<file path="config.mk">
export PLATFORM = asap7
export DESIGN_NAME = serial_subtractor
export DESIGN_NICKNAME = d
export VERILOG_FILES = /design/src/rtl/serial_subtractor_pkg.sv /design/src/rtl/serial_subtractor_half.sv /design/src/rtl/serial_subtractor.sv
export SDC_FILE = /design/constraint.sdc
export NUM_CORES = 1
export LEC_CHECK = 0
export CAP_MARGIN = 10
export CORE_AREA = 3 3 12.7 12.9
export CORNER = WC
export CTS_CLUSTER_DIAMETER = 50
export DETAILED_ROUTE_END_ITERATION = 8
export DIE_AREA = 0 0 15.7 15.9
export DONT_BUFFER_PORTS = 1
export GPL_TIMING_DRIVEN = 0
export PLACE_DENSITY = 0.46
export RECOVER_POWER = 25
export SKIP_CTS_REPAIR_TIMING = 1
export SYNTH_ARGS = -nofsm -noshare
export SYNTH_HDL_FRONTEND = slang
export SYNTH_SLANG_ARGS = --single-unit
</file>
<file path="constraint.sdc">
# times in ps, capacitances in fF
create_clock -name clk -period 492 [get_ports clk]
set_input_delay 98.4 -clock clk [delete_from_list [all_inputs] [get_ports clk]]
set_output_delay 98.4 -clock clk [all_outputs]
set_load 10 [all_outputs]
</file>
<file path="src/rtl/serial_subtractor_pkg.sv">
// Shared types and helpers for the bit-serial subtractor.
// Holds the FSM state encoding and the counter-width function.
package serial_subtractor_pkg;

  typedef enum logic [1:0] {
    IDLE = 2'd0,
    RUN  = 2'd1,
    DONE = 2'd2
  } state_t;

  // Smallest r with 2**r >= n; returns at least 1 for n >= 2.
  function automatic int clog2(input int n);
    int r;
    r = 0;
    for (int i = 0; i < 31; i++) begin
      if ((1 << i) < n) r = i + 1;
    end
    return r;
  endfunction

endpackage

</file>
<file path="src/rtl/serial_subtractor_half.sv">
// Half subtractor: x - y gives the difference bit d and the borrow-out bo.
module half_subtractor (
  input  logic x,
  input  logic y,
  output logic d,
  output logic bo
);

  assign d  = x ^ y;
  assign bo = ~x & y;

endmodule

</file>
<file path="src/rtl/serial_subtractor.sv">
// Bit-serial WIDTH-bit subtractor (diff = a - b, LSB first, one bit per clock)
// with a valid/ready operand port and a held valid/ready result port.
module serial_subtractor
  import serial_subtractor_pkg::*;
#(
  parameter int WIDTH = 8
) (
  input  logic             clk,
  input  logic             rst_n,
  input  logic             in_valid,
  output logic             in_ready,
  input  logic [WIDTH-1:0] a,
  input  logic [WIDTH-1:0] b,
  output logic             out_valid,
  input  logic             out_ready,
  output logic [WIDTH-1:0] diff,
  output logic             borrow
);

  localparam int CW = clog2(WIDTH);

  state_t           state_q, state_d;
  logic [WIDTH-1:0] a_q, a_d;
  logic [WIDTH-1:0] b_q, b_d;
  logic [WIDTH-1:0] res_q, res_d;
  logic [WIDTH-1:0] diff_q, diff_d;
  logic             bq_q, bq_d;
  logic             borrow_q, borrow_d;
  logic [CW-1:0]    count_q, count_d;

  logic d1, bo1, d_bit, bo2, bnext;

  // Full subtractor: (a0 - b0) first, then subtract the carried-in borrow.
  half_subtractor u_hs_ab (
    .x  (a_q[0]),
    .y  (b_q[0]),
    .d  (d1),
    .bo (bo1)
  );

  half_subtractor u_hs_bq (
    .x  (d1),
    .y  (bq_q),
    .d  (d_bit),
    .bo (bo2)
  );

  assign bnext = bo1 | bo2;

  always_comb begin
    state_d  = state_q;
    a_d      = a_q;
    b_d      = b_q;
    res_d    = res_q;
    diff_d   = diff_q;
    bq_d     = bq_q;
    borrow_d = borrow_q;
    count_d  = count_q;

    case (state_q)
      IDLE: begin
        if (in_valid) begin
          a_d     = a;
          b_d     = b;
          res_d   = '0;
          bq_d    = 1'b0;
          count_d = '0;
          state_d = RUN;
        end
      end
      RUN: begin
        res_d   = {d_bit, res_q[WIDTH-1:1]};
        a_d     = {1'b0, a_q[WIDTH-1:1]};
        b_d     = {1'b0, b_q[WIDTH-1:1]};
        bq_d    = bnext;
        count_d = count_q + CW'(1);
        // Published result only changes here, so diff/borrow hold across later runs.
        if (count_q == CW'(WIDTH - 1)) begin
          diff_d   = {d_bit, res_q[WIDTH-1:1]};
          borrow_d = bnext;
          state_d  = DONE;
        end
      end
      DONE: begin
        if (out_ready) state_d = IDLE;
      end
      default: state_d = IDLE;
    endcase
  end

  always_ff @(posedge clk or negedge rst_n) begin
    if (!rst_n) begin
      state_q  <= IDLE;
      a_q      <= '0;
      b_q      <= '0;
      res_q    <= '0;
      diff_q   <= '0;
      bq_q     <= 1'b0;
      borrow_q <= 1'b0;
      count_q  <= '0;
    end else begin
      state_q  <= state_d;
      a_q      <= a_d;
      b_q      <= b_d;
      res_q    <= res_d;
      diff_q   <= diff_d;
      bq_q     <= bq_d;
      borrow_q <= borrow_d;
      count_q  <= count_d;
    end
  end

  assign in_ready  = (state_q == IDLE);
  assign out_valid = (state_q == DONE);
  assign diff      = diff_q;
  assign borrow    = borrow_q;

endmodule

</file>
<file path="asap7_excerpts/config.mk">
# From asap7/config.mk (excerpt)
# The design's config.mk overrides what is set with ?=.
export DONT_USE_CELLS          = *x1p*_ASAP7* *xp*_ASAP7*
export DONT_USE_CELLS          += SDF* ICG*
export IO_PLACER_H             ?= M4
export IO_PLACER_V             ?= M5
export PLACE_DENSITY ?= 0.60
export MIN_ROUTING_LAYER       ?= M2
export MIN_CLK_ROUTING_LAYER   ?= M4
export MAX_ROUTING_LAYER       ?= M7
</file>
<file path="asap7_excerpts/tech.lef">
# From asap7/lef/asap7_tech_1x_201209.lef (excerpt)
LAYER M1
  TYPE ROUTING ;
  DIRECTION VERTICAL ;
  PITCH 0.036 ;
  WIDTH 0.018 ;
END M1
LAYER M2
  TYPE ROUTING ;
  DIRECTION HORIZONTAL ;
  WIDTH 0.018 ;
  PITCH 0.045 0.036 ;
END M2
LAYER M3
  TYPE ROUTING ;
  DIRECTION VERTICAL ;
  PITCH 0.036 ;
  WIDTH 0.018 ;
END M3
LAYER M4
  TYPE ROUTING ;
  DIRECTION HORIZONTAL ;
  PITCH 0.048 ;
  WIDTH 0.024 ;
END M4
LAYER M5
  TYPE ROUTING ;
  DIRECTION VERTICAL ;
  PITCH 0.048 ;
  WIDTH 0.024 ;
END M5
LAYER M6
  TYPE ROUTING ;
  DIRECTION HORIZONTAL ;
  PITCH 0.064 ;
  WIDTH 0.032 ;
END M6
LAYER M7
  TYPE ROUTING ;
  DIRECTION VERTICAL ;
  PITCH 0.064 ;
  WIDTH 0.032 ;
  TYPE ROUTING ;
  DIRECTION VERTICAL ;
END M7
# From asap7/lef/asap7sc7p5t_28_R_1x_220121a.lef (excerpt)
SITE asap7sc7p5t
  CLASS CORE ;
  SIZE 0.054 BY 0.270 ;
END asap7sc7p5t
</file>
<file path="asap7_excerpts/setRC.tcl">
# From asap7/setRC.tcl (excerpt)
# kohm/um and fF/um, for estimates until the routed wires are extracted.
set_layer_rc -layer M2 -resistance 4.62311E-02 -capacitance 1.84542E-01
set_layer_rc -layer M3 -resistance 3.63251E-02 -capacitance 1.53955E-01
set_layer_rc -layer M4 -resistance 2.03083E-02 -capacitance 1.89434E-01
set_layer_rc -layer M5 -resistance 1.93005E-02 -capacitance 1.71593E-01
set_layer_rc -layer M6 -resistance 1.18619E-02 -capacitance 1.76146E-01
set_layer_rc -layer M7 -resistance 1.25311E-02 -capacitance 1.47030E-01
set_wire_rc -signal -resistance 3.23151E-02 -capacitance 1.73323E-01
set_wire_rc -clock -resistance 5.13971E-02 -capacitance 1.44549E-01
</file>
<file path="asap7_excerpts/cells.lib">
/* Excerpt of the cell library that the flow read, with its values unchanged. It holds, for a
   selection of cell families, the type with the most total area after synthesis of run 1. Some
   cells of the worst setup path after synthesis of run 1 are included. Delay tables are given for
   some arcs of that path, cut to the rows and columns near its slews and loads. Where several
   tables fit an arc's edges, the slowest sets its delay; tables that set no delay on this path are
   left out. All files have the units and conditions of the first. Other cells, attributes and
   tables are omitted. */
/* asap7/lib/NLDM/asap7sc7p5t_AO_RVT_SS_nldm_211120.lib.gz */
library (asap7sc7p5t_AO_RVT_SS_nldm_211120) {
  delay_model : table_lookup;
  capacitive_load_unit (1,ff);
  leakage_power_unit : "1pW";
  time_unit : "1ps";
  voltage_unit : "1V";
  input_threshold_pct_fall : 50;
  input_threshold_pct_rise : 50;
  nom_temperature : 100;
  nom_voltage : 0.63;
  output_threshold_pct_fall : 50;
  output_threshold_pct_rise : 50;
  slew_lower_threshold_pct_fall : 10;
  slew_lower_threshold_pct_rise : 10;
  slew_upper_threshold_pct_fall : 90;
  slew_upper_threshold_pct_rise : 90;
  operating_conditions (PVT_0P63V_100C) {
    process : 1;
    temperature : 100;
    voltage : 0.63;
  }
  lu_table_template (delay_template_7x7_x1) {
    variable_1 : input_net_transition;
    variable_2 : total_output_net_capacitance;
  }
  cell (AOI21x1_ASAP7_75t_R) {
    area : 0.11664;
    leakage_power () {
      value : 1808.77;
    }
    pin (Y) {
      direction : output;
      function : "(!A1 * !B) + (!A2 * !B)";
      timing () {
        related_pin : "B";
        timing_sense : negative_unate;
        timing_type : combinational;
        when : "(A1 * !A2)";
        cell_rise (delay_template_7x7_x1) {
          index_1 ("10, 20");
          index_2 ("0.36, 0.72");
          values ( \
            "14.0341, 16.4854", \
            "17.0664, 19.4792" \
          );
        }
      }
    }
    pin (A1) {
      direction : input;
      capacitance : 1.02945;
    }
    pin (A2) {
      direction : input;
      capacitance : 0.885352;
    }
    pin (B) {
      direction : input;
      capacitance : 1.06635;
    }
  }
}
/* asap7/lib/NLDM/asap7sc7p5t_INVBUF_RVT_SS_nldm_220122.lib.gz */
library (asap7sc7p5t_INVBUF_RVT_SS_nldm_211120) {
  lu_table_template (delay_template_7x7_x1) {
    variable_1 : input_net_transition;
    variable_2 : total_output_net_capacitance;
  }
  cell (BUFx6f_ASAP7_75t_R) {
    area : 0.1458;
    pin (Y) {
      direction : output;
      function : "A";
      timing () {
        related_pin : "A";
        timing_sense : positive_unate;
        timing_type : combinational;
        cell_fall (delay_template_7x7_x1) {
          index_1 ("20, 40");
          index_2 ("2.88, 5.76, 11.52");
          values ( \
            "28.8082, 32.1925, 37.8381", \
            "35.6888, 39.0962, 44.7122" \
          );
        }
      }
    }
    pin (A) {
      direction : input;
      capacitance : 1.11924;
    }
  }
  cell (INVx1_ASAP7_75t_R) {
    area : 0.04374;
    leakage_power () {
      value : 707.158;
    }
    pin (Y) {
      direction : output;
      function : "!A";
    }
    pin (A) {
      direction : input;
      capacitance : 0.578766;
    }
  }
}
/* asap7/lib/NLDM/asap7sc7p5t_OA_RVT_SS_nldm_211120.lib.gz */
library (asap7sc7p5t_OA_RVT_SS_nldm_211120) {
  cell (OA211x2_ASAP7_75t_R) {
    area : 0.11664;
    leakage_power () {
      value : 2244.72;
    }
    pin (Y) {
      direction : output;
      function : "(A1 * B * C) + (A2 * B * C)";
    }
    pin (A1) {
      direction : input;
      capacitance : 0.452518;
    }
    pin (A2) {
      direction : input;
      capacitance : 0.481403;
    }
    pin (B) {
      direction : input;
      capacitance : 0.364942;
    }
    pin (C) {
      direction : input;
      capacitance : 0.375156;
    }
  }
}
/* asap7/lib/NLDM/asap7sc7p5t_SEQ_RVT_SS_nldm_220123.lib */
library (asap7sc7p5t_SEQ_RVT_SS_nldm_220123) {
  lu_table_template (delay_template_7x7) {
    variable_1 : input_net_transition;
    variable_2 : total_output_net_capacitance;
  }
  cell (DFFASRHQNx1_ASAP7_75t_R) {
    area : 0.37908;
    leakage_power () {
      value : 4004.39;
    }
    pin (QN) {
      direction : output;
      function : "IQN";
      timing () {
        related_pin : "CLK";
        timing_sense : non_unate;
        timing_type : rising_edge;
        cell_fall (delay_template_7x7) {
          index_1 ("5, 10");
          index_2 ("2.88, 5.76");
          values ( \
            "103.894, 124.444", \
            "105.75, 126.286" \
          );
        }
      }
    }
    pin (CLK) {
      direction : input;
      capacitance : 0.433982;
    }
    pin (D) {
      direction : input;
      capacitance : 0.527811;
    }
    pin (RESETN) {
      direction : input;
      capacitance : 0.704025;
    }
    pin (SETN) {
      direction : input;
      capacitance : 1.02641;
    }
    ff (IQN,IQNN) {
      clear : "!SETN";
      clocked_on : "CLK";
      next_state : "!D";
      preset : "!RESETN";
    }
  }
}
/* asap7/lib/NLDM/asap7sc7p5t_SIMPLE_RVT_SS_nldm_211120.lib.gz */
library (asap7sc7p5t_SIMPLE_RVT_SS_nldm_211120) {
  lu_table_template (delay_template_7x7_x1) {
    variable_1 : input_net_transition;
    variable_2 : total_output_net_capacitance;
  }
  cell (AND2x2_ASAP7_75t_R) {
    area : 0.08748;
    pin (Y) {
      direction : output;
      function : "(A * B)";
      timing () {
        related_pin : "B";
        timing_sense : positive_unate;
        timing_type : combinational;
        cell_fall (delay_template_7x7_x1) {
          index_1 ("10, 20, 40");
          index_2 ("1.44, 2.88");
          values ( \
            "30.1334, 34.8366", \
            "33.7086, 38.4094", \
            "40.9098, 45.5245" \
          );
        }
      }
    }
    pin (A) {
      direction : input;
      capacitance : 0.447496;
    }
    pin (B) {
      direction : input;
      capacitance : 0.490388;
    }
  }
  cell (OR2x6_ASAP7_75t_R) {
    area : 0.17496;
    pin (Y) {
      direction : output;
      function : "(A) + (B)";
      timing () {
        related_pin : "A";
        timing_sense : positive_unate;
        timing_type : combinational;
        cell_fall (delay_template_7x7_x1) {
          index_1 ("40, 80, 160");
          index_2 ("2.88, 5.76");
          values ( \
            "48.7803, 53.1209", \
            "60.0085, 64.4594", \
            "75.0837, 79.8018" \
          );
        }
      }
    }
    pin (A) {
      direction : input;
      capacitance : 0.949366;
    }
    pin (B) {
      direction : input;
      capacitance : 0.935059;
    }
  }
  cell (OR3x1_ASAP7_75t_R) {
    area : 0.08748;
    leakage_power () {
      value : 1201.74;
    }
    pin (Y) {
      direction : output;
      function : "(A) + (B) + (C)";
    }
    pin (A) {
      direction : input;
      capacitance : 0.549179;
    }
    pin (B) {
      direction : input;
      capacitance : 0.510903;
    }
    pin (C) {
      direction : input;
      capacitance : 0.511424;
    }
  }
  cell (OR4x1_ASAP7_75t_R) {
    area : 0.10206;
    pin (Y) {
      direction : output;
      function : "(A) + (B) + (C) + (D)";
      timing () {
        related_pin : "D";
        timing_sense : positive_unate;
        timing_type : combinational;
        cell_fall (delay_template_7x7_x1) {
          index_1 ("20, 40, 80");
          index_2 ("0.72, 1.44");
          values ( \
            "59.705, 66.0229", \
            "62.8918, 69.2171", \
            "68.3739, 74.7798" \
          );
        }
      }
    }
    pin (A) {
      direction : input;
      capacitance : 0.553988;
    }
    pin (B) {
      direction : input;
      capacitance : 0.50988;
    }
    pin (C) {
      direction : input;
      capacitance : 0.505853;
    }
    pin (D) {
      direction : input;
      capacitance : 0.524946;
    }
  }
}
</file>
==> The excerpt's cells in the synthesized netlist of run 1 <==
{ "synth_cell_usage": {"columns": ["lib_cell", "n", "total_area_um2"], "rows": [
  ["DFFASRHQNx1", 38, 14.405],
  ["AOI21x1", 21, 2.449],
  ["OA211x2", 14, 1.633],
  ["OR3x1", 15, 1.312],
  ["INVx1", 29, 1.268],
  ["AND2x2", 11, 0.962],
  ["BUFx6f", 4, 0.583],
  ["OR2x6", 1, 0.175],
  ["OR4x1", 1, 0.102],
  ["types not in the excerpt (15)", 41, 4.345],
  ["total", 175, 27.235]
]} }

==> Worst setup path after synthesis of run 1, arc by arc <==
Ideal clock, no wire load.
{ "synth_path_start": {"kind": "register to register", "launch_clk_at_ps": 0.0} }
{ "synth_path_arcs": {"columns": ["lib_cell", "arc", "edges", "in_slew_ps", "fanout", "output_load_fF", "arc_delay_ps"], "rows": [
  ["DFFASRHQNx1", "CLK->QN", "rise->fall", 0.0, 5, 3.88, 109.2],
  ["OR2x6", "A->Y", "fall->fall", 69.5, 5, 3.59, 58.1],
  ["OR4x1", "D->Y", "fall->fall", 20.8, 1, 1.12, 63.3],
  ["BUFx6f", "A->Y", "fall->fall", 27.5, 10, 5.81, 34.8],
  ["AND2x2", "B->Y", "fall->fall", 17.3, 1, 1.06, 31.5],
  ["AOI21x1", "B->Y", "fall->rise", 14.0, 1, 0.53, 16.4]
]} }
{ "synth_capture": {"t_arrival_ps": 313.4, "t_required_ps": 452.4, "slack_ps": 139.0} }

==> flow_summary.toml, run 1 <==
[clock_network]
clock_latency_ps = 80
clock_sinks = 38
cts_root_buffer = "BUFx2"
cts_buffer_depth = 2
htreeDepth = 2
clk_pin_slew_ps = 55
numCtsBuffers = 5
cts_tree = "done"

[worst_setup_path]
rr_worst_depth = 5
worstPathArrival_ps = 365
cp.required_ps = 394
cp-end-kind = "output port"
cp-start-kind = "flip-flop"
path_class = "reg2out"
cp_max_fo = 10

[logic_synthesis]
synth_seq_cells = 38
syn_area_um2 = 27.2
synth_flop_cell = "DFFASRHQNx1"
synth_cell_types = 24
yosys_warnings = 1
syn_avg_cell_area_um2 = 0.156
ys_seq_area_frac = 0.529
netlist_instances = 175
async_flop_share = 1.00

[floorplanning]
core_um2 = 91.3
ios = 31
die_width_um = 15.7
die_area_um2 = 250
die_h_um = 15.9
row_count = 35
start_util = 0.298

[sta]
maxSlewViolCount = 0
period_needed_ps = 463
setup_viol = 0
slew_headroom = 0.188
fin_skew_ps = 7.98
fin_crit_sh = 0.941
fin_ws_ps = 28.9
fmax_ghz = 2.16
setup_tns_ps = 0
finalHoldViolations = 0
tightest_slew_ps = 260
rsz0062_at_grt = "no"

[route]
drtPass1Iterations = 4
wirelength_um = 562
dr.first_iter.drc_count = 43
vias = 1687
wl_per_cell_um = 1.93
post_drt_via_cell_ratio = 5.80
drc = 0
ant_nets = 0

[placed_design]
placed_cells = 282
portBuffers = 0
dp_hpwl_um = 414
place_ws_ps = 121
globalplace.congestion = 0.492
dpl_cell_area_um2 = 30.9

[layout]
final_cell_mix = "DFFASRHQNx1 (38), TIEHIx1 (38), INVx1 (29)"
fin_area_um2 = 31.7
syn_to_final_growth_pct = 16.2
nets = 241
layout-drive-gt1-share = 0.262
multi_input_area_um2 = 10.0
n_fill_cell = 481
final_cells = 291
regArea_um2 = 14.4
final_util = 0.347
antenna_cells = 0

[global_routing]
grt_usage = 0.0277
grt_max_degree = 39
overflow = 0
grt_pass1_wl_um = 865
grt_pass1_vias = 1577

[power]
p_per_area_nw_per_um2 = 13400
peakVddDrop_mv = 3.03
p_leak_nw = 251

[min_path]
whs_path_depth = 2
min_path_type = "in2reg"

[run]
maxCapViolations = 0

[run_status]
status = "completed"
[final cells by class]
type                    count  area share
clock buffers               6      0.0170
plain buffers              14      0.0424
repair buffers              1     0.00230
flip-flops and latches     38       0.455
inverters                  31      0.0456
well taps                  70      0.0645
multi-input cells          91       0.316
clock inverters             2     0.00461
tie cells                  38      0.0525
[power breakdown]
group / internal (W) / leakage (nW) / switching [W]
combinational: 0.000102 / 151 / 0.000132
sequential: 0.000123 / 89.7 / 0.0000272
clock: 0.0000149 / 10.1 / 0.0000245
total: 0.000240 / 251 / 0.000184
[sequential cells by signal, summed over array words and instances (netlist names)]
| signal | count |
|---|---|
| borrow | 1 |
| b_q | 8 |
| diff | 8 |
| count_q | 3 |
| res_q | 7 |
| state_q | 2 |
| a_q | 8 |
| bq_q | 1 |
[cells by family (layout without fill, tap and decap cells)]
kind of cell	Yosys count	in the layout	synth area share
adders and majority gates	1	1	0.00749
other	1	38	0.00161
and+or+nand+nor	33	33	0.115
buffers and inverters	45	54	0.102
AOI/OAI and AO/OA	57	57	0.245
DFF	38	38	0.529
[metrics by stage]
stage	hold slack (ps)	total power, W
floorplan	70.2	0.000366
global placement	72.7	0.000389
detailed placement	72.5	0.000390
CTS	-28.4	0.000428
global route	15.1	0.000445
finish	20.6	0.000424
[cells in the mapped netlist (3+ instances only)]
master	n	area share
INVx1	29	0.047
AND2x2	11	0.035
BUFx2	8	0.021
AO32x1	3	0.013
NAND2x1	3	0.0096
OAI21x1	3	0.013
AO21x1	3	0.0096
AOI21x1	21	0.090
OA21x2	5	0.019
DFFASRHQNx1	38	0.53
BUFx6f	4	0.021
OA211x2	14	0.060
OAI22x1	7	0.037
OR3x1	15	0.048
[path summary, 6_finish.rpt]
path / end / start / slack (ps)
setup / recovery: out_valid / state_q[1] / 29
hold / removal: state_q[1] / out_ready / 21
setup reg to reg: diff[4] / count_q[0] / 113
hold reg to reg: a_q[5] / a_q[5] / 80
max in group asynchronous: b_q[6] / rst_n / 371
min in group asynchronous: diff[0] / rst_n / 63
[per-layer routing]
layer | wire, µm | part of all wire | vias to the layer above | GRT usage
M7 | 0 | 0 | - | 0
M6 | 0 | 0 | 0 | 0
M5 | 20 | 0.036 | 0 | 0.00776
M4 | 64 | 0.11 | 21 | 0.0221
M3 | 247 | 0.44 | 70 | 0.0497
M2 | 229 | 0.41 | 966 | 0.0568
M1 | - | - | 630 | -
[worst max-delay path, stage by stage, from the launching register on]
cell	delay, ps
DFFASRHQNx1	103
BUFx6f	40
INVx5	17
BUFx2	48
AND2x2	72
No activity file was read; power rests on OpenSTA's default activity.
==> run 2, diff against run 1 <==
--- a/config.mk
+++ b/config.mk
@@ -13,7 +13,7 @@
 export DIE_AREA = 0 0 15.7 15.9
 export DONT_BUFFER_PORTS = 1
 export GPL_TIMING_DRIVEN = 0
-export PLACE_DENSITY = 0.46
+export PLACE_DENSITY_LB_ADDON = 0.08
 export RECOVER_POWER = 25
 export SKIP_CTS_REPAIR_TIMING = 1
 export SYNTH_ARGS = -nofsm -noshare
==> flow_summary.toml, run 2 (synthesis results as in run 1) <==
[floorplanning]
row_count = 35
die_h_um = 15.9
ios = 31
die_area_um2 = 250
die_width_um = 15.7
core_um2 = 91.3
start_util = 0.298

[min_path]
min_path_type = "in2reg"
worstHoldStart = "out_ready"
holdPathEnd = "state_q[1]"
whs_path_depth = 2

[layout]
final_cell_mix = "DFFASRHQNx1 (38), TIEHIx1 (38), INVx1 (29)"
layout-drive-gt1-share = 0.262
n_fill_cell = 467
syn_to_final_growth_pct = 16.7
antenna_cells = 0
nets = 241

[worst_setup_path]
reg2reg_slack_ps = 111
cp-end-kind = "output port"
path_class = "reg2out"
timing.rr.end = "diff[0]"
cp.required_ps = 394
cp-start-kind = "flip-flop"
rr_startpoint = "count_q[0]"
cp_max_fo = 10
rr_worst_depth = 5
worstPathArrival_ps = 365

[clock_network]
clock_sinks = 38
clk_pin_slew_ps = 53
clock_latency_ps = 78
cts_buffer_depth = 2
numCtsBuffers = 5
htreeDepth = 2
cts_root_buffer = "BUFx2"
cts_tree = "done"

[power]
p_leak_nw = 254
p_per_area_nw_per_um2 = 13500
combinationalPowerShare = 0.546
total_power_w = 0.000429
clock_power_share = 0.103
power.switching_w = 0.000182
seqPwrFrac = 0.350
peakVddDrop_mv = 3.08
intPower_w = 0.000247
p_sw_frac = 0.424

[global_routing]
grt_max_degree = 39
grt_usage = 0.0281
grt_pass1_wl_um = 856
grt_pass1_vias = 1560
overflow = 0

[run_status]
status = "completed"

[route]
drtPass1Iterations = 4
drt-m2-wl_um = 211
m3_length_um = 245
post_drt_via_cell_ratio = 5.65
wirelength_um = 561
wl_m4_um = 71
wl_per_cell_um = 1.93
vias = 1643
dr.first_iter.drc_count = 47
ant_nets = 0
drc = 0

[sta]
fmax_ghz = 2.16
period_needed_ps = 464
maxSlewViolCount = 0
slew_headroom = 0.178
fin_crit_sh = 0.942
finalHoldViolations = 0
setup_viol = 0
rsz0062_at_grt = "no"
tightest_slew_ps = 263
fin_skew_ps = 8.16
setup_tns_ps = 0

[run]
maxCapViolations = 0

[placed_design]
globalplace.congestion = 0.487
dp_hpwl_um = 416
portBuffers = 0
[run 2: cell count changes in the layout (fill, tap and decap cells not counted), sizes merged]
cell	previous run	this run
BUF	21	23
INV	33	31
[run 2: metrics by stage]
| step | setup slack (ps) | utilization | hold slack (ps) | area (µm²) | std cells |
|---|---|---|---|---|---|
| after detailed placement | 120 | 0.338 | 72.5 | 30.9 | 282 |
| after global routing | 5.52 | 0.348 | 14.8 | 31.8 | 291 |
| after CTS | 20.7 | 0.347 | -26.0 | 31.7 | 290 |
| after global placement | 117 | 0.338 | 72.6 | 30.9 | 282 |
| after floorplan | 139 | - | 70.2 | 28.9 | 212 |
| final | 28.4 | 0.348 | 23.3 | 31.8 | 291 |
[run 2: how the worst max path moves through the flow]
| stage | start | endpoint | slack [ps] | depth (start not counted) |
|---|---|---|---|---|
| finish | state_q[1] | out_valid | 28 | 4 |
| floorplan | count_q[0] | borrow | 139 | 5 |
| CTS | state_q[1] | out_valid | 21 | 4 |
| global route | state_q[1] | out_valid | 6 | 4 |
| detailed placement | count_q[0] | diff[0] | 120 | 5 |
| global placement | count_q[0] | diff[0] | 117 | 5 |
[run 2: layer usage]
layer / vias to the layer above / share of wire / track usage
M3: 58 / 0.44 / 0.0478
M2: 934 / 0.38 / 0.0535
M4: 21 / 0.13 / 0.0253
M6: 0 / 0 / 0
M1: 630 / - / -
M7: - / 0 / 0
M5: 0 / 0.057 / 0.0131
[run 2: final cells by class]
class                           instances  area, µm²  area share
Sequential cell                        38       14.4       0.453
Timing Repair Buffer                    1     0.0729     0.00229
Inverter                               31       1.44      0.0454
Tap cell                               70       2.04      0.0642
Buffer                                 14       1.34      0.0422
Clock buffer                            8      0.816      0.0257
Multi-Input combinational cell         91       10.0       0.315
Tie cell                               38       1.66      0.0523
[run 2: power groups by stage]
stage / sequential (W) / combinational (W) / clock, W
4_1_cts: 0.000151 / 0.000238 / 0.0000462
6_report: 0.000150 / 0.000235 / 0.0000443
3_3_place_gp: 0.000153 / 0.000237 / 0
2_1_floorplan: 0.000150 / 0.000216 / 0
5_1_grt: 0.000153 / 0.000249 / 0.0000481
3_5_place_dp: 0.000153 / 0.000237 / 0
[run 2: worst max-delay path: stages, from the launching register on]
cell and delay, ps:
DFFASRHQNx1 102, BUFx6f 40, INVx5 17, BUFx2 50
AND2x2 73
